This design was run with modified .lib files in place of the original ASAP7 PDK's. Gate delays, capacitances and power were changed (see the excerpt below), so these are not the results of the original ASAP7. The PDK's .lef, .gds and wire RC files are unchanged.

## src/rtl/vga_sync_receiver.sv

```systemverilog
// rtl/vga_sync_receiver.sv - VGA sink: coordinate recovery, timing measurement, mode lock and probe capture
// Pipeline: two input flops (s1/s2), one state stage, one output register stage.
module vga_sync_receiver #(
  parameter int EXP_ACTIVE_W = 640,
  parameter int EXP_ACTIVE_H = 480,
  parameter int LOCK_FRAMES  = 2,
  parameter int TIMEOUT      = 4096
) (
  input  logic        iVGA_CLK,
  input  logic        iRST_n,
  input  logic        iHS,
  input  logic        iVS,
  input  logic        iBLANK_n,
  input  logic [23:0] iRGB,
  input  logic [9:0]  iProbeX,
  input  logic [9:0]  iProbeY,
  output logic        oPixelValid,
  output logic [9:0]  oX,
  output logic [9:0]  oY,
  output logic [23:0] oRGB,
  output logic        oFrameStart,
  output logic [10:0] oLineLen,
  output logic [10:0] oActiveW,
  output logic [9:0]  oActiveH,
  output logic [10:0] oFrameLines,
  output logic        oLocked,
  output logic [7:0]  oErrCount,
  output logic [23:0] oProbeRGB,
  output logic        oProbeValid
);

  localparam logic [1:0] ST_SEARCH = 2'd0;
  localparam logic [1:0] ST_TRACK  = 2'd1;
  localparam logic [1:0] ST_LOCKED = 2'd2;

  localparam int TW = $clog2(TIMEOUT + 1);
  localparam logic [TW-1:0] TO_LAST = TW'(TIMEOUT - 1);
  localparam logic [TW-1:0] TO_MAX  = TW'(TIMEOUT);
  localparam logic [10:0]   EXP_W   = 11'(EXP_ACTIVE_W);
  localparam logic [9:0]    EXP_H   = 10'(EXP_ACTIVE_H);
  localparam logic [3:0]    LOCK_N  = 4'(LOCK_FRAMES);

  logic        hs_s1_q, hs_s1_d, hs_s2_q, hs_s2_d;
  logic        vs_s1_q, vs_s1_d, vs_s2_q, vs_s2_d;
  logic        bl_s1_q, bl_s1_d, bl_s2_q, bl_s2_d;
  logic [23:0] rgb_s1_q, rgb_s1_d, rgb_s2_q, rgb_s2_d;

  logic [10:0] hcnt_q, hcnt_d, line_len_q, line_len_d;
  logic        hs_seen_q, hs_seen_d;
  logic [10:0] x_q, x_d, active_w_q, active_w_d;
  logic        frame_bad_q, frame_bad_d;
  logic [9:0]  y_q, y_d, active_lines_q, active_lines_d, active_h_q, active_h_d;
  logic        first_line_q, first_line_d;
  logic [10:0] line_cnt_q, line_cnt_d, frame_lines_q, frame_lines_d;
  logic [1:0]  state_q, state_d;
  logic [3:0]  good_cnt_q, good_cnt_d;
  logic [7:0]  err_cnt_q, err_cnt_d;
  logic [TW-1:0] to_cnt_q, to_cnt_d;
  logic [9:0]  probe_x_q, probe_x_d, probe_y_q, probe_y_d;
  logic [23:0] probe_rgb_q, probe_rgb_d;
  logic        probe_hit_q, probe_hit_d, frame_start_q, frame_start_d;

  logic        o_valid_q, o_valid_d, o_frame_start_q, o_frame_start_d;
  logic [9:0]  o_x_q, o_x_d, o_y_q, o_y_d, o_active_h_q, o_active_h_d;
  logic [23:0] o_rgb_q, o_rgb_d, o_probe_rgb_q, o_probe_rgb_d;
  logic [10:0] o_line_len_q, o_line_len_d, o_active_w_q, o_active_w_d;
  logic [10:0] o_frame_lines_q, o_frame_lines_d;
  logic        o_locked_q, o_locked_d, o_probe_valid_q, o_probe_valid_d;
  logic [7:0]  o_err_cnt_q, o_err_cnt_d;

  logic        hs_fall, vs_fall, bl_rise, bl_fall;
  logic        width_err, frame_good, timeout;
  logic [10:0] hcnt_inc, x_inc, x_cur;
  logic [9:0]  y_inc, y_cur;

  always_comb begin
    hs_s1_d  = iHS;
    hs_s2_d  = hs_s1_q;
    vs_s1_d  = iVS;
    vs_s2_d  = vs_s1_q;
    bl_s1_d  = iBLANK_n;
    bl_s2_d  = bl_s1_q;
    rgb_s1_d = iRGB;
    rgb_s2_d = rgb_s1_q;

    hs_fall = hs_s2_q & ~hs_s1_q;
    vs_fall = vs_s2_q & ~vs_s1_q;
    bl_rise = bl_s1_q & ~bl_s2_q;
    bl_fall = ~bl_s1_q & bl_s2_q;

    // Horizontal timing; the first HS fall after reset has no valid preceding line.
    hcnt_inc   = (hcnt_q == 11'h7FF) ? hcnt_q : hcnt_q + 11'd1;
    hcnt_d     = hs_fall ? 11'd0 : hcnt_inc;
    hs_seen_d  = hs_seen_q | hs_fall;
    line_len_d = (hs_fall && hs_seen_q) ? hcnt_inc : line_len_q;

    x_inc = (x_q == 11'h7FF) ? x_q : x_q + 11'd1;
    x_cur = x_q;
    if (bl_rise) begin
      x_cur = 11'd0;
    end else if (bl_s1_q) begin
      x_cur = x_inc;
    end
    x_d        = x_cur;
    width_err  = bl_fall && (x_inc != EXP_W);
    active_w_d = bl_fall ? x_inc : active_w_q;

    y_inc = (y_q == 10'h3FF) ? y_q : y_q + 10'd1;
    y_cur = y_q;
    if (bl_rise) begin
      y_cur = (first_line_q | vs_fall) ? 10'd0 : y_inc;
    end
    y_d          = y_cur;
    first_line_d = (first_line_q | vs_fall) & ~bl_rise;

    // Events coinciding with VS fall belong to the new frame.
    active_lines_d = vs_fall ? 10'd0 : active_lines_q;
    if (bl_rise && active_lines_d != 10'h3FF) begin
      active_lines_d = active_lines_d + 10'd1;
    end
    line_cnt_d = vs_fall ? 11'd0 : line_cnt_q;
    if (hs_fall && line_cnt_d != 11'h7FF) begin
      line_cnt_d = line_cnt_d + 11'd1;
    end
    frame_bad_d = vs_fall ? 1'b0 : (frame_bad_q | width_err);
    frame_good  = !(frame_bad_q | width_err) && (active_lines_q == EXP_H);

    timeout  = !hs_fall && (to_cnt_q >= TO_LAST);
    to_cnt_d = hs_fall ? '0 : ((to_cnt_q == TO_MAX) ? to_cnt_q : to_cnt_q + TW'(1));

    state_d    = state_q;
    good_cnt_d = good_cnt_q;
    err_cnt_d  = err_cnt_q;
    if (timeout) begin
      state_d    = ST_SEARCH;
      good_cnt_d = 4'd0;
    end else if (vs_fall) begin
      case (state_q)
        ST_SEARCH: begin
          state_d    = ST_TRACK;
          good_cnt_d = 4'd0;
        end
        ST_TRACK: begin
          if (frame_good) begin
            good_cnt_d = good_cnt_q + 4'd1;
            if (good_cnt_d >= LOCK_N) begin
              state_d = ST_LOCKED;
            end
          end else begin
            good_cnt_d = 4'd0;
          end
        end
        ST_LOCKED: begin
          if (!frame_good) begin
            state_d    = ST_TRACK;
            good_cnt_d = 4'd0;
            err_cnt_d  = (err_cnt_q == 8'hFF) ? err_cnt_q : err_cnt_q + 8'd1;
          end
        end
        default: begin
          state_d    = ST_SEARCH;
          good_cnt_d = 4'd0;
        end
      endcase
    end

    // A SEARCH exit closes a partial frame, so its measurements are discarded.
    active_h_d    = active_h_q;
    frame_lines_d = frame_lines_q;
    if (vs_fall && !timeout && state_q != ST_SEARCH) begin
      active_h_d    = active_lines_q;
      frame_lines_d = line_cnt_q;
    end
    frame_start_d = vs_fall;

    probe_x_d   = vs_fall ? iProbeX : probe_x_q;
    probe_y_d   = vs_fall ? iProbeY : probe_y_q;
    probe_hit_d = bl_s1_q && (x_cur == {1'b0, probe_x_q}) && (y_cur == probe_y_q);
    probe_rgb_d = probe_hit_d ? rgb_s1_q : probe_rgb_q;

    o_valid_d       = bl_s2_q;
    o_x_d           = x_q[9:0];
    o_y_d           = y_q;
    o_rgb_d         = rgb_s2_q;
    o_frame_start_d = frame_start_q;
    o_line_len_d    = line_len_q;
    o_active_w_d    = active_w_q;
    o_active_h_d    = active_h_q;
    o_frame_lines_d = frame_lines_q;
    o_locked_d      = (state_q == ST_LOCKED);
    o_err_cnt_d     = err_cnt_q;
    o_probe_rgb_d   = probe_rgb_q;
    o_probe_valid_d = probe_hit_q;
  end

  always_ff @(posedge iVGA_CLK) begin
    if (!iRST_n) begin
      hs_s1_q <= 1'b0;  hs_s2_q <= 1'b0;
      vs_s1_q <= 1'b0;  vs_s2_q <= 1'b0;
      bl_s1_q <= 1'b0;  bl_s2_q <= 1'b0;
      rgb_s1_q <= '0;   rgb_s2_q <= '0;
      hcnt_q <= '0;     hs_seen_q <= 1'b0;   line_len_q <= '0;
      x_q <= '0;        active_w_q <= '0;    frame_bad_q <= 1'b0;
      y_q <= '0;        first_line_q <= 1'b0;
      active_lines_q <= '0; line_cnt_q <= '0;
      active_h_q <= '0; frame_lines_q <= '0;
      state_q <= ST_SEARCH; good_cnt_q <= '0; err_cnt_q <= '0;
      to_cnt_q <= '0;
      probe_x_q <= '0;  probe_y_q <= '0;     probe_rgb_q <= '0;
      probe_hit_q <= 1'b0; frame_start_q <= 1'b0;
      o_valid_q <= 1'b0; o_x_q <= '0; o_y_q <= '0; o_rgb_q <= '0;
      o_frame_start_q <= 1'b0; o_line_len_q <= '0; o_active_w_q <= '0;
      o_active_h_q <= '0; o_frame_lines_q <= '0; o_locked_q <= 1'b0;
      o_err_cnt_q <= '0; o_probe_rgb_q <= '0; o_probe_valid_q <= 1'b0;
    end else begin
      hs_s1_q <= hs_s1_d;  hs_s2_q <= hs_s2_d;
      vs_s1_q <= vs_s1_d;  vs_s2_q <= vs_s2_d;
      bl_s1_q <= bl_s1_d;  bl_s2_q <= bl_s2_d;
      rgb_s1_q <= rgb_s1_d; rgb_s2_q <= rgb_s2_d;
      hcnt_q <= hcnt_d;    hs_seen_q <= hs_seen_d; line_len_q <= line_len_d;
      x_q <= x_d;          active_w_q <= active_w_d; frame_bad_q <= frame_bad_d;
      y_q <= y_d;          first_line_q <= first_line_d;
      active_lines_q <= active_lines_d; line_cnt_q <= line_cnt_d;
      active_h_q <= active_h_d; frame_lines_q <= frame_lines_d;
      state_q <= state_d;  good_cnt_q <= good_cnt_d; err_cnt_q <= err_cnt_d;
      to_cnt_q <= to_cnt_d;
      probe_x_q <= probe_x_d; probe_y_q <= probe_y_d; probe_rgb_q <= probe_rgb_d;
      probe_hit_q <= probe_hit_d; frame_start_q <= frame_start_d;
      o_valid_q <= o_valid_d; o_x_q <= o_x_d; o_y_q <= o_y_d; o_rgb_q <= o_rgb_d;
      o_frame_start_q <= o_frame_start_d; o_line_len_q <= o_line_len_d;
      o_active_w_q <= o_active_w_d; o_active_h_q <= o_active_h_d;
      o_frame_lines_q <= o_frame_lines_d; o_locked_q <= o_locked_d;
      o_err_cnt_q <= o_err_cnt_d; o_probe_rgb_q <= o_probe_rgb_d;
      o_probe_valid_q <= o_probe_valid_d;
    end
  end

  assign oPixelValid = o_valid_q;
  assign oX          = o_x_q;
  assign oY          = o_y_q;
  assign oRGB        = o_rgb_q;
  assign oFrameStart = o_frame_start_q;
  assign oLineLen    = o_line_len_q;
  assign oActiveW    = o_active_w_q;
  assign oActiveH    = o_active_h_q;
  assign oFrameLines = o_frame_lines_q;
  assign oLocked     = o_locked_q;
  assign oErrCount   = o_err_cnt_q;
  assign oProbeRGB   = o_probe_rgb_q;
  assign oProbeValid = o_probe_valid_q;

endmodule

```

## config.mk

```make
export PLATFORM = asap7
export DESIGN_NAME = vga_sync_receiver
export DESIGN_NICKNAME = d
export VERILOG_FILES = /design/src/rtl/vga_sync_receiver.sv
export SDC_FILE = /design/constraint.sdc
export NUM_CORES = 1
export LEC_CHECK = 0
export ABC_AREA = 1
export BUFFER_PORTS_ARGS = -buffer_cell BUFx2_ASAP7_75t_R
export CORE_ASPECT_RATIO = 1.4
export CORE_MARGIN = 2
export CORE_UTILIZATION = 45
export CORNER = TC
export DETAILED_ROUTE_END_ITERATION = 10
export GPL_TIMING_DRIVEN = 1
export PLACE_DENSITY = 0.68
export SYNTH_ARGS = -nofsm -noshare
export SYNTH_HDL_FRONTEND = slang
export SYNTH_SLANG_ARGS = --single-unit
export TC_NLDM_LIB_FILES = /design/modified/asap7sc7p5t_AO_RVT_TT_nldm_211120.lib /design/modified/asap7sc7p5t_INVBUF_RVT_TT_nldm_220122.lib /design/modified/asap7sc7p5t_OA_RVT_TT_nldm_211120.lib /design/modified/asap7sc7p5t_SIMPLE_RVT_TT_nldm_211120.lib /design/modified/asap7sc7p5t_SEQ_RVT_TT_nldm_220123.lib
```

## constraint.sdc

```tcl
# times in ps, capacitances in fF
create_clock -name iVGA_CLK -period 330 [get_ports iVGA_CLK]
set_input_delay 49.5 -clock iVGA_CLK [delete_from_list [all_inputs] [get_ports iVGA_CLK]]
set_output_delay 49.5 -clock iVGA_CLK [all_outputs]
set_load 1 [all_outputs]
```

## asap7_excerpts/config.mk

```make
# Some lines of asap7/config.mk
# The design's config.mk overrides what is set with ?=.
export DONT_USE_CELLS          = *x1p*_ASAP7* *xp*_ASAP7*
export DONT_USE_CELLS          += SDF* ICG*
export PLACE_DENSITY ?= 0.60
export MIN_ROUTING_LAYER       ?= M2
export MIN_CLK_ROUTING_LAYER   ?= M4
export MAX_ROUTING_LAYER       ?= M7
```

## asap7_excerpts/tech.lef

```lef
# Some lines of asap7/lef/asap7_tech_1x_201209.lef
LAYER M2
  TYPE ROUTING ;
  DIRECTION HORIZONTAL ;
  WIDTH 0.018 ;
  PITCH 0.045 0.036 ;
END M2
LAYER M3
  TYPE ROUTING ;
  DIRECTION VERTICAL ;
  PITCH 0.036 ;
  WIDTH 0.018 ;
END M3
LAYER M4
  TYPE ROUTING ;
  DIRECTION HORIZONTAL ;
  PITCH 0.048 ;
  WIDTH 0.024 ;
END M4
LAYER M5
  TYPE ROUTING ;
  DIRECTION VERTICAL ;
  PITCH 0.048 ;
  WIDTH 0.024 ;
END M5
LAYER M6
  TYPE ROUTING ;
  DIRECTION HORIZONTAL ;
  PITCH 0.064 ;
  WIDTH 0.032 ;
END M6
LAYER M7
  TYPE ROUTING ;
  DIRECTION VERTICAL ;
  PITCH 0.064 ;
  WIDTH 0.032 ;
  TYPE ROUTING ;
  DIRECTION VERTICAL ;
END M7
# Some lines of asap7/lef/asap7sc7p5t_28_R_1x_220121a.lef
SITE asap7sc7p5t
  CLASS CORE ;
  SIZE 0.054 BY 0.270 ;
END asap7sc7p5t
```

## asap7_excerpts/setRC.tcl

```tcl
# Some lines of asap7/setRC.tcl
# Resistance in kohm and capacitance in fF, per um of wire. Final timing uses extracted values instead.
set_layer_rc -layer M2 -resistance 4.62311E-02 -capacitance 1.84542E-01
set_layer_rc -layer M3 -resistance 3.63251E-02 -capacitance 1.53955E-01
set_layer_rc -layer M4 -resistance 2.03083E-02 -capacitance 1.89434E-01
set_layer_rc -layer M5 -resistance 1.93005E-02 -capacitance 1.71593E-01
set_layer_rc -layer M6 -resistance 1.18619E-02 -capacitance 1.76146E-01
set_layer_rc -layer M7 -resistance 1.25311E-02 -capacitance 1.47030E-01
set_wire_rc -signal -resistance 3.23151E-02 -capacitance 1.73323E-01
set_wire_rc -clock -resistance 5.13971E-02 -capacitance 1.44549E-01
```

## asap7_excerpts/modified/cells.lib

```liberty
/* modified .lib: these are not the original PDK's values */
/* An excerpt, not the whole library; the values are the modified ones that the flow read. It holds,
   for a selection of cell families, the type with the most total area after synthesis of the first
   run. Some cells of the worst setup path after synthesis of the first run are included. Delay
   tables are given for some arcs of that path, cut to the rows and columns near its slews and
   loads. Further tables are examples, with their first few index points only. Units and nominal
   conditions, the same in each file, are given once. Everything else is left out. */
/* /design/modified/asap7sc7p5t_AO_RVT_TT_nldm_211120.lib (modified) */
library (asap7sc7p5t_AO_RVT_TT_nldm_211120) {
  delay_model : table_lookup;
  capacitive_load_unit (1,ff);
  leakage_power_unit : "1pW";
  time_unit : "1ps";
  voltage_unit : "1V";
  input_threshold_pct_fall : 50;
  input_threshold_pct_rise : 50;
  nom_voltage : 0.7;
  output_threshold_pct_fall : 50;
  output_threshold_pct_rise : 50;
  slew_lower_threshold_pct_fall : 10;
  slew_lower_threshold_pct_rise : 10;
  slew_upper_threshold_pct_fall : 90;
  slew_upper_threshold_pct_rise : 90;
  lu_table_template (delay_template_7x7_x1) {
    variable_1 : input_net_transition;
    variable_2 : total_output_net_capacitance;
  }
  cell (AOI21x1_ASAP7_75t_R) {
    area : 0.11664;
    leakage_power () {
      value : 82.5234;
    }
    pin (Y) {
      direction : output;
      function : "(!A1 * !B) + (!A2 * !B)";
      max_capacitance : 23.04;
      timing () {
        related_pin : "A1";
        timing_sense : negative_unate;
        timing_type : combinational;
        cell_rise (delay_template_7x7_x1) {
          index_1 ("5, 10, 20");
          index_2 ("0.36, 0.72, 1.44");
          values ( \
            "9.45759, 11.2263, 14.6248", \
            "10.9012, 12.6531, 16.0719", \
            "13.0551, 15.1641, 18.9634" \
          );
        }
      }
    }
    pin (A1) {
      direction : input;
      capacitance : 1.31277;
    }
    pin (A2) {
      direction : input;
      capacitance : 1.13668;
    }
    pin (B) {
      direction : input;
      capacitance : 1.33856;
    }
  }
}
/* /design/modified/asap7sc7p5t_INVBUF_RVT_TT_nldm_220122.lib (modified) */
library (asap7sc7p5t_INVBUF_RVT_TT_nldm_211120) {
  lu_table_template (delay_template_7x7_x1) {
    variable_1 : input_net_transition;
    variable_2 : total_output_net_capacitance;
  }
  power_lut_template (power_template_7x7_x1) {
    variable_1 : input_transition_time;
    variable_2 : total_output_net_capacitance;
  }
  cell (BUFx2_ASAP7_75t_R) {
    area : 0.0729;
    leakage_power () {
      value : 87.3126;
    }
    pin (Y) {
      direction : output;
      function : "A";
      max_capacitance : 92.16;
    }
    pin (A) {
      direction : input;
      capacitance : 0.764019;
    }
  }
  cell (BUFx6f_ASAP7_75t_R) {
    area : 0.1458;
    pin (Y) {
      direction : output;
      function : "A";
      max_capacitance : 184.32;
      timing () {
        related_pin : "A";
        timing_sense : positive_unate;
        timing_type : combinational;
        cell_rise (delay_template_7x7_x1) {
          index_1 ("20, 40, 80");
          index_2 ("23.04, 46.08");
          values ( \
            "22.3032, 32.3412", \
            "25.6473, 35.7068", \
            "30.1962, 40.28" \
          );
        }
      }
    }
    pin (A) {
      direction : input;
      capacitance : 1.7201;
    }
  }
  cell (INVx1_ASAP7_75t_R) {
    area : 0.04374;
    leakage_power () {
      value : 40.4155;
    }
    pin (Y) {
      direction : output;
      function : "!A";
      max_capacitance : 46.08;
      timing () {
        related_pin : "A";
        timing_sense : negative_unate;
        timing_type : combinational;
        cell_rise (delay_template_7x7_x1) {
          index_1 ("5, 10, 20");
          index_2 ("0.72, 1.44");
          values ( \
            "6.42365, 9.15236", \
            "8.0904, 10.8028", \
            "10.7817, 14.1998" \
          );
        }
      }
      internal_power () {
        related_pin : "A";
        rise_power (power_template_7x7_x1) {
          index_1 ("5, 10, 20");
          index_2 ("0.72, 1.44");
          values ( \
            "0.116713, 0.119767", \
            "0.111588, 0.114468", \
            "0.10979, 0.111612" \
          );
        }
      }
    }
    pin (A) {
      direction : input;
      capacitance : 0.731515;
    }
  }
}
/* /design/modified/asap7sc7p5t_OA_RVT_TT_nldm_211120.lib (modified) */
library (asap7sc7p5t_OA_RVT_TT_nldm_211120) {
  lu_table_template (delay_template_7x7_x1) {
    variable_1 : input_net_transition;
    variable_2 : total_output_net_capacitance;
  }
  cell (OAI21x1_ASAP7_75t_R) {
    area : 0.11664;
    leakage_power () {
      value : 106.465;
    }
    pin (Y) {
      direction : output;
      function : "(!A1 * !A2) + (!B)";
      max_capacitance : 46.08;
      timing () {
        related_pin : "A1";
        timing_sense : negative_unate;
        timing_type : combinational;
        cell_rise (delay_template_7x7_x1) {
          index_1 ("5, 10");
          index_2 ("0.72, 1.44, 2.88");
          values ( \
            "10.125, 12.9178, 18.4605", \
            "11.6116, 14.4325, 20.0101" \
          );
        }
      }
    }
    pin (A1) {
      direction : input;
      capacitance : 1.29038;
    }
    pin (A2) {
      direction : input;
      capacitance : 1.1049;
    }
    pin (B) {
      direction : input;
      capacitance : 1.4508;
    }
  }
}
/* /design/modified/asap7sc7p5t_SIMPLE_RVT_TT_nldm_211120.lib (modified) */
library (asap7sc7p5t_SIMPLE_RVT_TT_nldm_211120) {
  lu_table_template (delay_template_7x7_x1) {
    variable_1 : input_net_transition;
    variable_2 : total_output_net_capacitance;
  }
  power_lut_template (power_template_7x7_x1) {
    variable_1 : input_transition_time;
    variable_2 : total_output_net_capacitance;
  }
  cell (AND2x2_ASAP7_75t_R) {
    area : 0.08748;
    leakage_power () {
      value : 142.297;
    }
    pin (Y) {
      direction : output;
      function : "(A * B)";
      max_capacitance : 92.16;
      timing () {
        related_pin : "A";
        timing_sense : positive_unate;
        timing_type : combinational;
        cell_rise (delay_template_7x7_x1) {
          index_1 ("5, 10, 20");
          index_2 ("1.44, 2.88");
          values ( \
            "23.3497, 27.6554", \
            "24.8052, 29.0979", \
            "27.5792, 31.8645" \
          );
        }
      }
    }
    pin (A) {
      direction : input;
      capacitance : 0.546158;
    }
    pin (B) {
      direction : input;
      capacitance : 0.594744;
    }
  }
  cell (NAND2x1_ASAP7_75t_R) {
    area : 0.08748;
    leakage_power () {
      value : 71.1637;
    }
    pin (Y) {
      direction : output;
      function : "(!A) + (!B)";
      max_capacitance : 46.08;
      timing () {
        related_pin : "A";
        timing_sense : negative_unate;
        timing_type : combinational;
        cell_rise (delay_template_7x7_x1) {
          index_1 ("5, 10");
          index_2 ("0.72, 1.44, 2.88");
          values ( \
            "9.44316, 12.1406, 17.4017", \
            "11.0042, 13.7901, 19.0337" \
          );
        }
      }
    }
    pin (A) {
      direction : input;
      capacitance : 1.04959;
    }
    pin (B) {
      direction : input;
      capacitance : 1.04975;
    }
  }
  cell (NAND3x2_ASAP7_75t_R) {
    area : 0.2916;
    pin (Y) {
      direction : output;
      function : "(!A) + (!B) + (!C)";
      max_capacitance : 92.16;
      timing () {
        related_pin : "A";
        timing_sense : negative_unate;
        timing_type : combinational;
        cell_rise (delay_template_7x7_x1) {
          index_1 ("10, 20");
          index_2 ("5.76, 11.52");
          values ( \
            "19.0944, 29.7945", \
            "22.2909, 33.0991" \
          );
        }
      }
    }
    pin (A) {
      direction : input;
      capacitance : 2.80247;
    }
    pin (B) {
      direction : input;
      capacitance : 2.73943;
    }
    pin (C) {
      direction : input;
      capacitance : 2.52775;
    }
  }
  cell (NOR2x1_ASAP7_75t_R) {
    area : 0.08748;
    leakage_power () {
      value : 66.4709;
    }
    pin (Y) {
      direction : output;
      function : "(!A * !B)";
      max_capacitance : 46.08;
      timing () {
        related_pin : "B";
        timing_sense : negative_unate;
        timing_type : combinational;
        cell_rise (delay_template_7x7_x1) {
          index_1 ("10, 20, 40, 80");
          index_2 ("0.72, 1.44, 2.88, 5.76");
          values ( \
            "6.99368, 9.16517, 13.2281, 21.3176", \
            "8.84009, 11.3941, 15.5686, 23.6856", \
            "11.2864, 14.698, 20.0596, 28.4021", \
            "14.3282, 18.9778, 26.1366, 37.3455" \
          );
        }
      }
      internal_power () {
        related_pin : "B";
        rise_power (power_template_7x7_x1) {
          index_1 ("5, 10");
          index_2 ("0.72, 1.44");
          values ( \
            "0.28054, 0.286038", \
            "0.271645, 0.280105" \
          );
        }
      }
    }
    pin (A) {
      direction : input;
      capacitance : 1.0314;
    }
    pin (B) {
      direction : input;
      capacitance : 1.0477;
    }
  }
  cell (NOR2x2_ASAP7_75t_R) {
    area : 0.1458;
    pin (Y) {
      direction : output;
      function : "(!A * !B)";
      max_capacitance : 92.16;
      timing () {
        related_pin : "A";
        timing_sense : negative_unate;
        timing_type : combinational;
        cell_rise (delay_template_7x7_x1) {
          index_1 ("10, 20");
          index_2 ("1.44, 2.88");
          values ( \
            "7.87097, 9.96566", \
            "9.5827, 11.9223" \
          );
        }
        cell_fall (delay_template_7x7_x1) {
          index_1 ("40, 80");
          index_2 ("1.44, 2.88, 5.76");
          values ( \
            "12.9982, 15.7754, 20.1555", \
            "17.4845, 21.0694, 27.1698" \
          );
        }
      }
    }
    pin (A) {
      direction : input;
      capacitance : 1.98871;
    }
    pin (B) {
      direction : input;
      capacitance : 2.11235;
    }
  }
  cell (OR3x1_ASAP7_75t_R) {
    area : 0.08748;
    leakage_power () {
      value : 87.92;
    }
    pin (Y) {
      direction : output;
      function : "(A) + (B) + (C)";
      max_capacitance : 46.08;
      timing () {
        related_pin : "A";
        timing_sense : positive_unate;
        timing_type : combinational;
        cell_rise (delay_template_7x7_x1) {
          index_1 ("5, 10");
          index_2 ("0.72, 1.44, 2.88");
          values ( \
            "8.7811, 10.8009, 14.6393", \
            "9.88706, 11.903, 15.7475" \
          );
        }
      }
    }
    pin (A) {
      direction : input;
      capacitance : 0.703896;
    }
    pin (B) {
      direction : input;
      capacitance : 0.658144;
    }
    pin (C) {
      direction : input;
      capacitance : 0.658484;
    }
  }
  cell (XOR2x2_ASAP7_75t_R) {
    area : 0.16038;
    leakage_power () {
      value : 224.937;
    }
    pin (Y) {
      direction : output;
      function : "(A * !B) + (!A * B)";
      max_capacitance : 92.16;
      timing () {
        related_pin : "A";
        timing_sense : positive_unate;
        timing_type : combinational;
        when : "!B";
        cell_rise (delay_template_7x7_x1) {
          index_1 ("5, 10, 20");
          index_2 ("1.44, 2.88");
          values ( \
            "23.7412, 27.7677", \
            "24.9845, 29.0082", \
            "27.2898, 31.2947" \
          );
        }
      }
    }
    pin (A) {
      direction : input;
      capacitance : 1.40888;
    }
    pin (B) {
      direction : input;
      capacitance : 1.48721;
    }
  }
}
/* /design/modified/asap7sc7p5t_SEQ_RVT_TT_nldm_220123.lib (modified) */
library (asap7sc7p5t_SEQ_RVT_TT_nldm_220123) {
  lu_table_template (delay_template_7x7) {
    variable_1 : input_net_transition;
    variable_2 : total_output_net_capacitance;
  }
  power_lut_template (passive_power_template_7x1) {
    variable_1 : input_transition_time;
  }
  cell (DFFHQNx1_ASAP7_75t_R) {
    area : 0.2916;
    leakage_power () {
      value : 229.737;
    }
    pin (QN) {
      direction : output;
      function : "IQN";
      max_capacitance : 46.08;
      timing () {
        related_pin : "CLK";
        timing_sense : non_unate;
        timing_type : rising_edge;
        cell_rise (delay_template_7x7) {
          index_1 ("5, 10, 20");
          index_2 ("5.76, 11.52");
          values ( \
            "51.8318, 68.6124", \
            "53.0609, 69.8416", \
            "55.3754, 72.1559" \
          );
        }
      }
    }
    pin (CLK) {
      direction : input;
      capacitance : 0.674125;
      internal_power () {
        when : "(!D * !QN)";
        fall_power (passive_power_template_7x1) {
          index_1 ("5, 10");
          values ( \
            "0.723035, 0.71871" \
          );
        }
      }
    }
    pin (D) {
      direction : input;
      capacitance : 0.793527;
    }
    ff (IQN,IQNN) {
      clocked_on : "CLK";
      next_state : "!D";
    }
  }
}
```

Results with the modified .lib:
* Word-level counts from Yosys, hierarchy flattened
Index checks and enable logic that the tools add are counted. Widths: inputs -> output; s select.
Cells by class: shift-type cells 0, multiply operators 0, order comparisons 2, mux-type cells 18, add/sub/neg operators 8, reduce and logical (&&, ||, !) cells 21, divide/modulo/power cells 0, equality and inequality tests 16, bitwise logic cells 17
Operators by type and width (number):
- $mux 11 | 6
- $mux 10 | 5
- $add 11x1->11 const B | 3
- $eq 11x11->1 const B | 2
- $add 10x1->10 const B | 2
- $add 13x1->13 const B | 1
- $eq 13x13->1 const B | 1
- $ge 13x12->1 const B | 1
- $eq 11x10->1 | 1
- $ne 11x10->1 const B | 1
- $ne 11x11->1 const B | 1
- $eq 10x10->1 | 1
- $eq 10x10->1 const B | 1
- $eq 10x9->1 const B | 1
- $logic_and 1x1->1 | 10
- $ne 10x10->1 const B | 1
- $not 1->1 | 9
- $add 8x1->8 const B | 1
- $eq 8x8->1 const B | 1
- $mux 4 | 2
- $pmux 4 s2 | 1
- $mux 2 | 3
- $ne 2x2->1 const B | 3
- $pmux 2 s3 | 1
- other kinds (13) | 23
Word-level totals: register bits 349, input bits 49, memories kept 0, latch bits 0, memory bits (read-only) 0, memory bits (writable) 0

* Longest topological paths before layout
Gate-level depths: netlist of the first run.
word-level depth 9, mapped depth 18, mapped depth without buffers 17

* Worst setup path before layout of the first run
Ideal clock, no wire load.
path type reg-to-reg, from register x_q[0], to register probe_rgb_q[10], in the netlist o_probe_rgb_d[10], clock period less this slack 321.5 ps, stages on the path, launching flop included 16, data arrival time 310.3 ps, path buffers 1, slack 8.5 ps, data required time 318.8 ps, path through DFFHQNx1 NOR2x2 NAND2x2 NOR3x2 NOR2x1 NOR2x1 NOR2x1 NOR2x1 NOR2x1 NOR2x1 NAND2x1 NOR2x1 NAND3x2 BUFx6f NOR3x2 NOR2x2
Between the ends: longest elaborated chain between the ends 7
RTL lines:
- from (decl) | RTL line 50 | logic [10:0] x_q, x_d, active_w_q, active_w_d;
- from (signal assigned) | RTL line 203 | x_q <= '0; active_w_q <= '0; frame_bad_q <= 1'b0;
- from (signal assigned) | RTL line 221 | x_q <= x_d; active_w_q <= active_w_d; frame_bad_q <= frame_bad_d;
- $add 11x1->11 or $eq 11x11->1 (tied branches) | RTL line 97 | x_inc = (x_q == 11'h7FF) ? x_q : x_q + 11'd1;
- $mux 11 | RTL line 97
- $mux 11 * | RTL line 101 | end else if (bl_s1_q) begin
- $mux 11 * | RTL line 99 | if (bl_rise) begin
- $eq 11x10->1 * | RTL line 178 | probe_hit_d = bl_s1_q && (x_cur == {1'b0, probe_x_q}) && (y_cur == probe_y_q);
- $logic_and 1x1->1 * (2 in series) | RTL line 178
- to (signal assigned) | RTL line 227 | probe_x_q <= probe_x_d; probe_y_q <= probe_y_d; probe_rgb_q <= probe_rgb_d;
- to (decl) | RTL line 60 | logic [23:0] probe_rgb_q, probe_rgb_d;
Mark *: on every way between the ends. The rest lies on a longest branch, timed or not. A chain may end at the register's enable or synchronous reset.

* Worst setup path after layout of the first run
from register bl_s1_q, to register probe_rgb_q[0], in the netlist o_probe_rgb_d[0]
Between the ends: longest elaborated chain between the ends 5
RTL lines:
- from (decl) | RTL line 45 | logic bl_s1_q, bl_s1_d, bl_s2_q, bl_s2_d;
- from (signal assigned) | RTL line 218 | bl_s1_q <= bl_s1_d; bl_s2_q <= bl_s2_d;
- $mux 11 or $and 1x1->1 (tied branches) | RTL line 101, 88
- $mux 11 | RTL line 99
- $eq 11x10->1 | RTL line 178
- $logic_and 1x1->1 | RTL line 178
- $logic_and 1x1->1 * | RTL line 178
Marks and branches as above.

* The excerpt's cells in the synthesized netlist of the first run
Instances and area:
- DFFHQNx1 | number 349, total area 101.768 µm²
- NOR2x1 | number 427, total area 37.354 µm²
- INVx1 | number 271, total area 11.854 µm²
- OAI21x1 | number 39, total area 4.549 µm²
- OR3x1 | number 47, total area 4.112 µm²
- BUFx2 | number 52, total area 3.791 µm²
- NOR2x2 | number 26, total area 3.791 µm²
- AOI21x1 | number 30, total area 3.499 µm²
- AND2x2 | number 37, total area 3.237 µm²
- NAND2x1 | number 35, total area 3.062 µm²
- XOR2x2 | number 10, total area 1.604 µm²
- BUFx6f | number 3, total area 0.437 µm²
- NAND3x2 | number 1, total area 0.292 µm²
- other types (21) | number 258, total area 36.552 µm²
- all cells | number 1585, total area 215.901 µm²

* Slew, load and delay along the worst setup path after synthesis of the first run
Ideal clock, no wire load.
Launch: path type reg-to-reg, launch clock arrival 0.0 ps
Arc by arc:
- DFFHQNx1 | pins CLK->QN, transitions rise->rise, input slew 0.0 ps, output load 6.41 fF, cell delay 52.5 ps, arrival at the output 52.5 ps
- NOR2x2 | pins A->Y, transitions rise->fall, input slew 47.0 ps, output load 4.50 fF, cell delay 19.3 ps, arrival at the output 71.8 ps
- NAND2x2 | pins A->Y, transitions fall->rise, input slew 20.6 ps, output load 12.30 fF, cell delay 34.4 ps, arrival at the output 106.3 ps
- NOR3x2 | pins A->Y, transitions rise->fall, input slew 55.7 ps, output load 10.94 fF, cell delay 30.0 ps, arrival at the output 136.3 ps
- NOR2x1 | pins B->Y, transitions fall->rise, input slew 35.3 ps, output load 2.18 fF, cell delay 16.6 ps, arrival at the output 152.8 ps
- NOR2x1 | pins B->Y, transitions rise->fall, input slew 21.0 ps, output load 2.40 fF, cell delay 13.3 ps, arrival at the output 166.1 ps
- NOR2x1 | pins B->Y, transitions fall->rise, input slew 17.2 ps, output load 2.10 fF, cell delay 12.7 ps, arrival at the output 178.8 ps
- NOR2x1 | pins B->Y, transitions rise->fall, input slew 17.3 ps, output load 1.05 fF, cell delay 8.9 ps, arrival at the output 187.6 ps
- NOR2x1 | pins B->Y, transitions fall->rise, input slew 10.7 ps, output load 1.64 fF, cell delay 9.9 ps, arrival at the output 197.5 ps
- NOR2x1 | pins A->Y, transitions rise->fall, input slew 13.7 ps, output load 1.01 fF, cell delay 9.1 ps, arrival at the output 206.7 ps
- NAND2x1 | pins A->Y, transitions fall->rise, input slew 9.7 ps, output load 1.05 fF, cell delay 12.2 ps, arrival at the output 218.8 ps
- NOR2x1 | pins B->Y, transitions rise->fall, input slew 14.8 ps, output load 2.80 fF, cell delay 12.8 ps, arrival at the output 231.7 ps
- NAND3x2 | pins A->Y, transitions fall->rise, input slew 18.5 ps, output load 10.21 fF, cell delay 30.2 ps, arrival at the output 261.8 ps
- BUFx6f | pins A->Y, transitions rise->rise, input slew 53.4 ps, output load 27.43 fF, cell delay 29.1 ps, arrival at the output 290.9 ps
- NOR3x2 | pins A->Y, transitions rise->fall, input slew 29.5 ps, output load 1.99 fF, cell delay 11.9 ps, arrival at the output 302.9 ps
- NOR2x2 | pins A->Y, transitions fall->rise, input slew 13.1 ps, output load 0.79 fF, cell delay 7.4 ps, arrival at the output 310.3 ps
At the end point: data arrival time 310.3 ps, data required time 318.8 ps, slack 8.5 ps

Results with the modified .lib:
==> metrics.txt, run 1 <==
Syn-to-layout area delta=11.87%; share of cells above drive strength 1=0.2259; multi-input logic area=a little under 100 sq um; # IOs=about 170; via count=~12000; final setup fails=0; n_diodes=0; Fin. Hold Viols=0; DRC violations left=0; TritonCTS Buffers=16; vias in the first global route=around 11000; utilization after layout=0.5114; Worst-Skew Late Latency=around 63 ps; die width=22.51 um; max-slew headroom at the worst pin=0.5170; Reg area=around 100 sq um; CP Max Fanout=15; Fillers=~2400; largest net degree at the start of global routing=90; Top FF cell, synth=DFFHQNx1; Leakage=180.2 nW; Worst VDD drop=around 4.7 mV; Synth async-reset ratio=0; Die ar.=673.5 sq um; status=finished, final reports clean; Place WS=between 10 and 15 ps; wire per inst=between 1.5 and 2 um; commonest cells after routing, fill and taps aside=NOR2x1 (426), DFFHQNx1 (348), INVx1 (271), BUFx2 (172), NOR3x1 (86); total track usage=0.06590; total congestion overflow=0; routed wire length=3.766 mm; clock skew=roughly 9 ps; commonest non-fill, non-tap cell in the layout=NOR2x1; gpl congestion=0.5344; Starting Density=0.4571; register area share after synthesis=0.4714; Worst Setup Start Kind=register; initial drt markers=about 170; # H-tree levels=1; sum of negative setup slack=0 ps; final worst setup slack=about 10 ps; drt pass-1 iters=4; post-synthesis cell count=around 1600; CP Class=register to register; CP top delay family=simple AND/OR/NAND/NOR gates; min-delay worst type=input pin to register; Net Count, Synth=1634; hold path depth=2; PortBufs=between 150 and 200; critical path's slowest cell=DFFHQNx1; synthesized area per cell=around 0.14 sq um; pwr dens=approximately 12000 nW/um^2; routed vias/inst=between 6 and 7; Crit path depth=16; FMAX=approximately 3.1 GHz; arrival time worst endpoint=367 ps; dpl hpwl=between 2 and 3 mm; Final period util=0.9692; WP buf/inv=3; Synth Register Bits=around 350; cell row count=95; warnings from Yosys=1; Tightest Pin Transition=around 150 ps; clock sinks=roughly 350; Max Cap Viol=0; Reg2Reg Depth=16; count of cell types in the netlist=34; Final Max Slew Viols=0; Antenna Nets Post-Route=0; slowest stage delay, CP=around 45 ps; Critical Path Most Common Cell=NOR2x1; RSZ-0062 raised after global routing=false; Core ar.=between 400 and 500 sq um; Required @ worst endpoint=about 380 ps; global-route wire length before repair=approximately 6 mm; DIE HEIGHT=29.92 um; CTS tree=done; Worst setup EP type=register; Root Buffer=BUFx8; final net count=1815; CTS Buffer Depth=3; worst-path cell chain=INVx2 -> NAND2x2 -> BUFx3 -> NOR3x1 -> NAND2x1 -> NOR2x1 -> NOR2x1 -> NOR2x1 -> NOR2x1 -> NOR2x1 -> NAND2x1 -> NOR2x1 -> NAND3x2 -> BUFx8 -> NOR3x1 -> NOR2x1; Min Clock Period, post-route=319.8 ps; PnR Total Power=~2.9 mW; Post-Syn Area=215.9 sq um; CTS clk-pin slew, worst paths=between 15 and 20 ps
-- final timing paths --
kind / startpoint / to / slack [ps]
worst max-delay path: bl_s1_q / o_probe_rgb_d[0] / 10
worst min-delay path: iProbeX[7] / probe_x_q[7] / 8
worst max register to register: bl_s1_q / o_probe_rgb_d[0] / 10
worst min register to register: vs_s1_q / vs_s2_q / 29
-- through the flow --
step           cells  instance area, sq um  hold slack, ps
5_1_grt         1965                 241.5           4.386
6_report        1965                 241.5           8.347
2_1_floorplan   1585                 215.9           33.83
3_5_place_dp    1931                 233.4           34.10
3_3_place_gp    1931                 233.4           33.92
4_1_cts         1958                 240.7           4.944
-- Yosys cell counts, types with 2 or more instances --
library cell,instances,area share
NOR2x1,427,0.17
DFFHQNx1,349,0.47
INVx1,271,0.055
NOR3x1,86,0.064
BUFx2,52,0.018
OR3x1,47,0.019
OAI21x1,39,0.021
AND2x2,37,0.015
NAND2x1,35,0.014
AO21x1,31,0.013
AOI21x1,30,0.016
NOR2x2,26,0.018
NOR3x2,22,0.030
AO22x1,21,0.013
AND3x1,19,0.0077
OA21x2,19,0.0090
OR2x2,12,0.0049
XOR2x2,10,0.0074
OR4x1,9,0.0043
XNOR2x2,9,0.0067
NAND2x2,5,0.0034
BUFx3,4,0.0016
OA211x2,4,0.0022
AND4x1,3,0.0014
AND5x1,3,0.0016
BUFx6f,3,0.0020
NAND3x1,3,0.0022
BUFx12f,2,0.0024
INVx2,2,0.00054
-- flip-flops by register name, summed over array words and instances (netlist names), 13 cells and up --
| name | count |
|---|---|
| oProbeRGB | 24 |
| oRGB | 24 |
| o_probe_rgb_d | 24 |
| o_rgb_d | 24 |
| rgb_s1_q | 24 |
| to_cnt_q | 13 |
-- metal layers --
metal  wire (um)  track usage
M3          1867       0.1412
M4           265      0.01620
M7             0            0
M5           104      0.01404
M6             0            0
M2          1529       0.1467
-- logic make-up after synthesis --
group | after synthesis | share of synthesized area
flip-flops | 349 | 0.4714
AO/OA/AOI/OAI | 147 | 0.07570
AND/OR/NAND/NOR | 736 | 0.3597
XOR/XNOR | 19 | 0.01411
buffers and inverters | 334 | 0.07908
-- report_power, final --
part / switching, mW / total (mW) / internal, mW
Combinational: 0.134 / 0.218 / 0.0837
Sequential: 0.0207 / 1.66 / 1.64
Clock: 0.551 / 0.983 / 0.432
-- area by class of cell --
cell class              count  share of cell area
flip-flops and latches    349              0.4214
clock buffers              20             0.02620
multi-input cells         902              0.4021
well taps                 190             0.02294
repair buffers            224             0.07352
inverters                 273             0.04974
clock inverters             7            0.004105
-- repair_timing --
action                     CTS  global route
setup endpoints to repair    0            23
setup buffers                0             7
gates resized for setup      0             6
hold buffers                 0             0
(Power assumes the default switching activity.)
==> run 2: changes to the inputs <==
- CELL_PAD_IN_SITES_DETAIL_PLACEMENT: not set -> 1
- CELL_PAD_IN_SITES_GLOBAL_PLACEMENT: not set -> 1
- CORE_UTILIZATION: 45 -> 43
- CTS_CLUSTER_DIAMETER: not set -> 25
- PLACE_DENSITY: 0.68 -> not set
- PLACE_DENSITY_LB_ADDON: not set -> 0.1
Results with the modified .lib:
==> run 2 against run 1 <==
Compared with the run above:
- register-to-register slack about the same
- first-iteration DRC count down 32%
- non-clock buffer count up 8
- count of clock-buffer cells in the layout down 2
- sequential cell count unchanged
- clock skew up 1.2 ps
- sequential power about the same
- worst hold slack worse by 4.5 ps
- critical path depth down 4
- largest cell class unchanged
==> metrics.txt, run 2 (synthesis gave the netlist of run 1 again) <==
status=finished, final reports clean (unchanged); CTS clk-pin slew, worst paths=24 ps (was 19 ps); hold path start=iProbeX[5] (was iProbeX[7]); # H-tree levels=1 (unchanged); largest net degree at the start of global routing=129 (was 90); clock skew=10.32 ps (was 9.098 ps); Root Buffer=BUFx8 (unchanged); CP Max Fanout=22 (was 15); Reg2Reg Depth=12 (was 16); hold buffers post-CTS=0 (unchanged); wire per inst=2.083 um (was 1.917 um); initial drt markers=113 (was 165); Syn-to-layout area delta=12.66% (was 11.87%); # IOs=172 (unchanged); dpl hpwl=3.119 mm (was 2.860 mm); commonest cells after routing, fill and taps aside=NOR2x1 (426), DFFHQNx1 (348), INVx1 (269), BUFx2 (171), NOR3x1 (86) (was NOR2x1 (426), DFFHQNx1 (348), INVx1 (271), BUFx2 (172), NOR3x1 (86)); Worst-Skew Late Latency=66 ps (was 63 ps); vias in the first global route=12050 (was 11370); RR Endpoint=line_cnt_q[8] (was o_probe_rgb_d[0]); clock sinks=349 (unchanged); Final period util=0.9663 (was 0.9692); post-route cell area=243.2 sq um (was 241.5 sq um); CP Class=register to register (unchanged); final net count=1824 (was 1815); DP Area=233.8 sq um (was 233.4 sq um); Worst Setup Start Kind=register (unchanged); Worst VDD drop=4.736 mV (was 4.733 mV); die width=22.94 um (was 22.51 um); total congestion overflow=0 (unchanged); commonest non-fill, non-tap cell in the layout=NOR2x1 (unchanged); GR peak layer=M3 (was M2); share of cells above drive strength 1=0.2319 (was 0.2259); hold worst-path end=probe_x_q[5] (was probe_x_q[7]); total track usage=0.07006 (was 0.06590); cell row count=97 (was 95); Max Cap Viol=0 (unchanged); PortBufs=171 (unchanged); max-slew headroom at the worst pin=0.3150 (was 0.5170); Leakage=182.1 nW (was 180.2 nW); non-filler cells, final=1979 (was 1965); RSZ-0062 raised after global routing=true (was false); Min Clock Period, post-route=318.9 ps (was 319.8 ps); Worst setup EP type=register (unchanged); drt pass-1 iters=3 (was 4); Final Max Slew Viols=0 (unchanged); Starting Density=0.4374 (was 0.4571); Fillers=3152 (was 2355); routed wire length=4.123 mm (was 3.766 mm); pwr dens=11720 nW/um^2 (was 11840 nW/um^2); Fin. Hold Viols=0 (unchanged); placed cells=1935 (was 1931); via count=11960 (was 11950); DIE HEIGHT=30.51 um (was 29.92 um); final setup fails=0 (unchanged); M3 GRT Util=0.1526 (was 0.1412); reg-to-reg startpoint=vs_s1_q (was bl_s1_q); Required @ worst endpoint=382 ps (was 377 ps); n_diodes=0 (unchanged); hold path depth=2 (unchanged); CTS tree=done (unchanged); global-route wire length before repair=6.433 mm (was 5.880 mm); Tightest Pin Transition=219.2 ps (was 154.5 ps); TritonCTS Buffers=17 (was 16); Global Route M2 Usage=0.1504 (was 0.1467); CTS Buffer Depth=3 (unchanged); min-delay worst type=input pin to register (unchanged); Core ar.=493.6 sq um (was 472.3 sq um); Die ar.=699.9 sq um (was 673.5 sq um); worst reg-to-reg setup slack=11 ps (was 10 ps); utilization after layout=0.4928 (was 0.5114); arrival time worst endpoint=371 ps (was 367 ps); DRC violations left=0 (unchanged); gpl congestion=0.5591 (was 0.5344); Antenna Nets Post-Route=0 (unchanged); routed vias/inst=6.043 (was 6.082); M4 GRT Util=0.02043 (was 0.01620); FMAX=3.136 GHz (was 3.127 GHz)
-- run 2: changes by cell type in the layout (fill, tap and decap cells not counted), moves of 2 or more --
cell    previous run  this run
INVx2              3         6
BUFx10             1         3
BUFx3             42        49
INVx1            271       269
-- run 2: worst max path at each step --
stage / start / end / slack, ps
finish: vs_s1_q / line_cnt_q[8] / 11
global route: o_y_d[5] / o_probe_rgb_d[9] / -1
CTS: bl_s2_q / o_probe_rgb_d[5] / 0.9
floorplan: x_q[0] / o_probe_rgb_d[10] / 8
global placement: x_q[0] / o_probe_rgb_d[1] / -0.2
detailed placement: x_q[0] / o_probe_rgb_d[1] / -6
-- run 2: area by class of cell --
type	count	area [sq um]	area share
well taps	194	5.657	0.02326
clock inverters	11	2.202	0.009051
flip-flops and latches	349	101.8	0.4185
multi-input cells	902	97.18	0.3995
repair buffers	232	18.94	0.07786
inverters	273	12.03	0.04945
clock buffers	18	5.453	0.02242
-- run 2: where the power goes --
part | switching (mW) | internal [mW]
Clock | 0.586 | 0.384
Sequential | 0.0210 | 1.64
Combinational | 0.136 | 0.0874
-- run 2: timing repair --
action	4_1_cts	5_1_grt
cloned	0	1
endpoints found under the setup margin	19	23
gates resized for setup	0	9
pin swaps	2	10
setup buffers	4	10
-- run 2: metrics by stage --
step                setup slack (ps)  setup TNS [ps]  hold WS, ps  total power [mW]
floorplan                      8.468               0        33.83             1.900
global placement             -0.1552         -0.1552        33.95             1.934
detailed placement            -5.854          -40.92        34.27             1.936
CTS                           0.8900               0        2.728             2.876
global route                  -1.125          -2.645       0.1350             2.910
finish                         11.11               0        3.839             2.851
-- run 2: worst max-delay path, cell delays in order (launching register included) --
cell	delay, ps
DFFHQNx1	41
INVx1	16
NOR2x1	17
BUFx3	16
BUFx6f	16
OR3x1	28
OR4x1	25
NOR3x1	17
NOR3x1	18
NAND2x1	33
OR3x1	24
XNOR2x2	41
NOR2x1	8
-- run 2: layer usage --
metal	share of wire	up-vias	wire length (um)
M5	0.028	0	115
M6	0	0	0
M7	0	-	0
M4	0.062	98	254
M1	-	5177	-
M2	0.41	6357	1681
M3	0.50	328	2072
==> run 3: changes to the inputs <==
- CELL_PAD_IN_SITES_GLOBAL_PLACEMENT: 1 -> 2
- CORE_MARGIN: 2 -> 3
- CORE_UTILIZATION: 43 -> 36
Results with the modified .lib:
==> run 3 against run 2 <==
Compared with the run above:
- worst hold slack better by 2.7 ps
- sequential cell count unchanged
- cell count up 1.1%
- sequential share of layout area is 0.15 points lower
- critical endpoint is now o_probe_rgb_d[22]
- clock skew down 0.69 ps
- setup slack gained 4.6 ps
- register-to-register slack improved by 5 ps
- non-clock buffer count grew 1
- sequential power is essentially flat
- largest cell class unchanged
- combinational power about the same
==> metrics.txt, run 3 (synthesis gave the netlist of run 1 again) <==
initial drt markers=185 (was 113); Syn-to-layout area delta=13.06% (was 12.66%); Max Cap Viol=0 (unchanged); n_diodes=0 (unchanged); CP Class=register to register (unchanged); clock skew=9.632 ps (was 10.32 ps); routed wire length=4.455 mm (was 4.123 mm); via count=11980 (was 11960); cell row count=106 (was 97); CTS clk-pin slew, worst paths=17 ps (was 24 ps); GR peak layer=M3 (unchanged); Leakage=182.8 nW (was 182.1 nW); M3 GRT Util=0.1224 (was 0.1526); die width=26.70 um (was 22.94 um); Required @ worst endpoint=380 ps (was 382 ps); TritonCTS Buffers=18 (was 17); dpl hpwl=3.376 mm (was 3.119 mm); sum of negative setup slack=0 ps (unchanged); clock sinks=349 (unchanged); Global Route M2 Usage=0.1156 (was 0.1504); PortBufs=171 (unchanged); routed vias/inst=5.985 (was 6.043); Critical Path Most Common Cell=NOR2x1; FMAX=3.182 GHz (was 3.136 GHz); Root Buffer=BUFx8 (unchanged); commonest cells after routing, fill and taps aside=NOR2x1 (427), DFFHQNx1 (348), INVx1 (271), BUFx2 (172), NOR3x1 (86) (was NOR2x1 (426), DFFHQNx1 (348), INVx1 (269), BUFx2 (171), NOR3x1 (86)); slowest stage delay, CP=46 ps (was 41 ps); Worst Setup Start Kind=register (unchanged); CP Max Fanout=8 (was 22); worst-path cell chain=NOR2x2 -> NAND2x2 -> BUFx3 -> NOR2x1 -> NOR2x1 -> NOR2x1 -> NOR2x1 -> NOR2x1 -> NOR2x1 -> NOR2x1 -> OR3x1 -> NOR3x1 -> NAND2x1 -> NOR3x2 -> BUFx3 -> NOR2x1 -> NOR2x2 (was INVx1 -> NOR2x1 -> BUFx3 -> BUFx6f -> OR3x1 -> OR4x1 -> NOR3x1 -> NOR3x1 -> NAND2x1 -> OR3x1 -> XNOR2x2 -> NOR2x1); post-route cell area=244.1 sq um (was 243.2 sq um); status=finished, final reports clean (unchanged); Core ar.=590.4 sq um (was 493.6 sq um); CP top delay family=simple AND/OR/NAND/NOR gates (unchanged); Worst setup EP type=register (unchanged); Worst-Skew Late Latency=65 ps (was 66 ps); # IOs=172 (unchanged); drt pass-1 iters=2 (was 3); final net count=1826 (was 1824); Starting Density=0.3657 (was 0.4374); DIE HEIGHT=34.98 um (was 30.51 um); arrival time worst endpoint=364 ps (was 371 ps); Tightest Pin Transition=275.8 ps (was 219.2 ps); Die ar.=933.8 sq um (was 699.9 sq um); M4 GRT Util=0.02112 (was 0.02043); CTS Buffer Depth=3 (unchanged); DRC violations left=0 (unchanged); # H-tree levels=1 (unchanged); share of cells above drive strength 1=0.2314 (was 0.2319); critical path's slowest cell=DFFHQNx1 (was XNOR2x2); total congestion overflow=0 (unchanged); commonest non-fill, non-tap cell in the layout=NOR2x1 (unchanged); pwr dens=12220 nW/um^2 (was 11720 nW/um^2); utilization after layout=0.4135 (was 0.4928); Antenna Nets Post-Route=0 (unchanged); vias in the first global route=12170 (was 12050); total track usage=0.05644 (was 0.07006); PnR Total Power=2.983 mW (was 2.851 mW); largest net degree at the start of global routing=127 (was 129); CTS tree=done (unchanged); DP Area=234.2 sq um (was 233.8 sq um); Min Clock Period, post-route=314.3 ps (was 318.9 ps); wire per inst=2.226 um (was 2.083 um); Final period util=0.9524 (was 0.9663); hold buffers post-CTS=0 (unchanged); max-slew headroom at the worst pin=0.1380 (was 0.3150); min-delay worst type=input pin to register (unchanged); final setup fails=0 (unchanged); WP buf/inv=2 (was 3); Fin. Hold Viols=0 (unchanged); Final Max Slew Viols=0 (unchanged); gpl congestion=0.5436 (was 0.5591); Worst VDD drop=6.600 mV (was 4.736 mV); global-route wire length before repair=6.783 mm (was 6.433 mm)
[run 3: changes by cell type in the layout (fill, tap and decap cells not counted), sizes merged]
cell     before  now
BUF         250  256
INV         279  281
CKINVDC       5    1
[run 3: worst paths after layout]
path	from	endpoint	slack (ps)	depth (start not counted)
max reg2reg	x_q[1]	o_probe_rgb_d[22]	16	17
min reg2reg	o_rgb_d[2]	oRGB[2]	30	1
max	x_q[1]	o_probe_rgb_d[22]	16	17
min	iProbeX[5]	probe_x_q[5]	7	2
[run 3: stage by stage]
step / hold WS [ps] / cells / worst slack (ps)
after CTS: 1.647 / 1986 / 4.793
after detailed placement: 34.24 / 1954 / 8.887
after global placement: 33.97 / 1954 / 10.40
after global routing: 1.654 / 2001 / -0.004025
after floorplan: 33.83 / 1585 / 8.468
final: 6.588 / 2001 / 15.70
[run 3: per-layer routing]
metal	wire length, um	part of all wire
M7	0	0
M6	0	0
M5	146	0.033
M4	349	0.078
M3	2222	0.50
M2	1736	0.39
[run 3: repair_timing]
action	in CTS	in global routing
setup endpoints to repair	0	28
setup buffers	0	15
gates resized for setup	0	5
[run 3: cell type report]
class / instances / area [sq um]
timing repair buffer: 233 / 18.62
sequential: 349 / 101.8
multi-input combinational: 902 / 97.06
tap: 212 / 6.182
clock buffer: 23 / 7.407
clock inverter: 9 / 1.035
fill: 3499 / 346.3
inverter: 273 / 12.01
[run 3: report_power, final]
part / internal [mW] / total [mW] / leakage (nW) / switching (mW)
Combinational: 0.0861 / 0.222 / 97.4 / 0.136
Clock: 0.509 / 1.10 / 8.36 / 0.592
Sequential: 1.64 / 1.66 / 77.1 / 0.0209
Total: 2.23 / 2.98 / 183 / 0.749
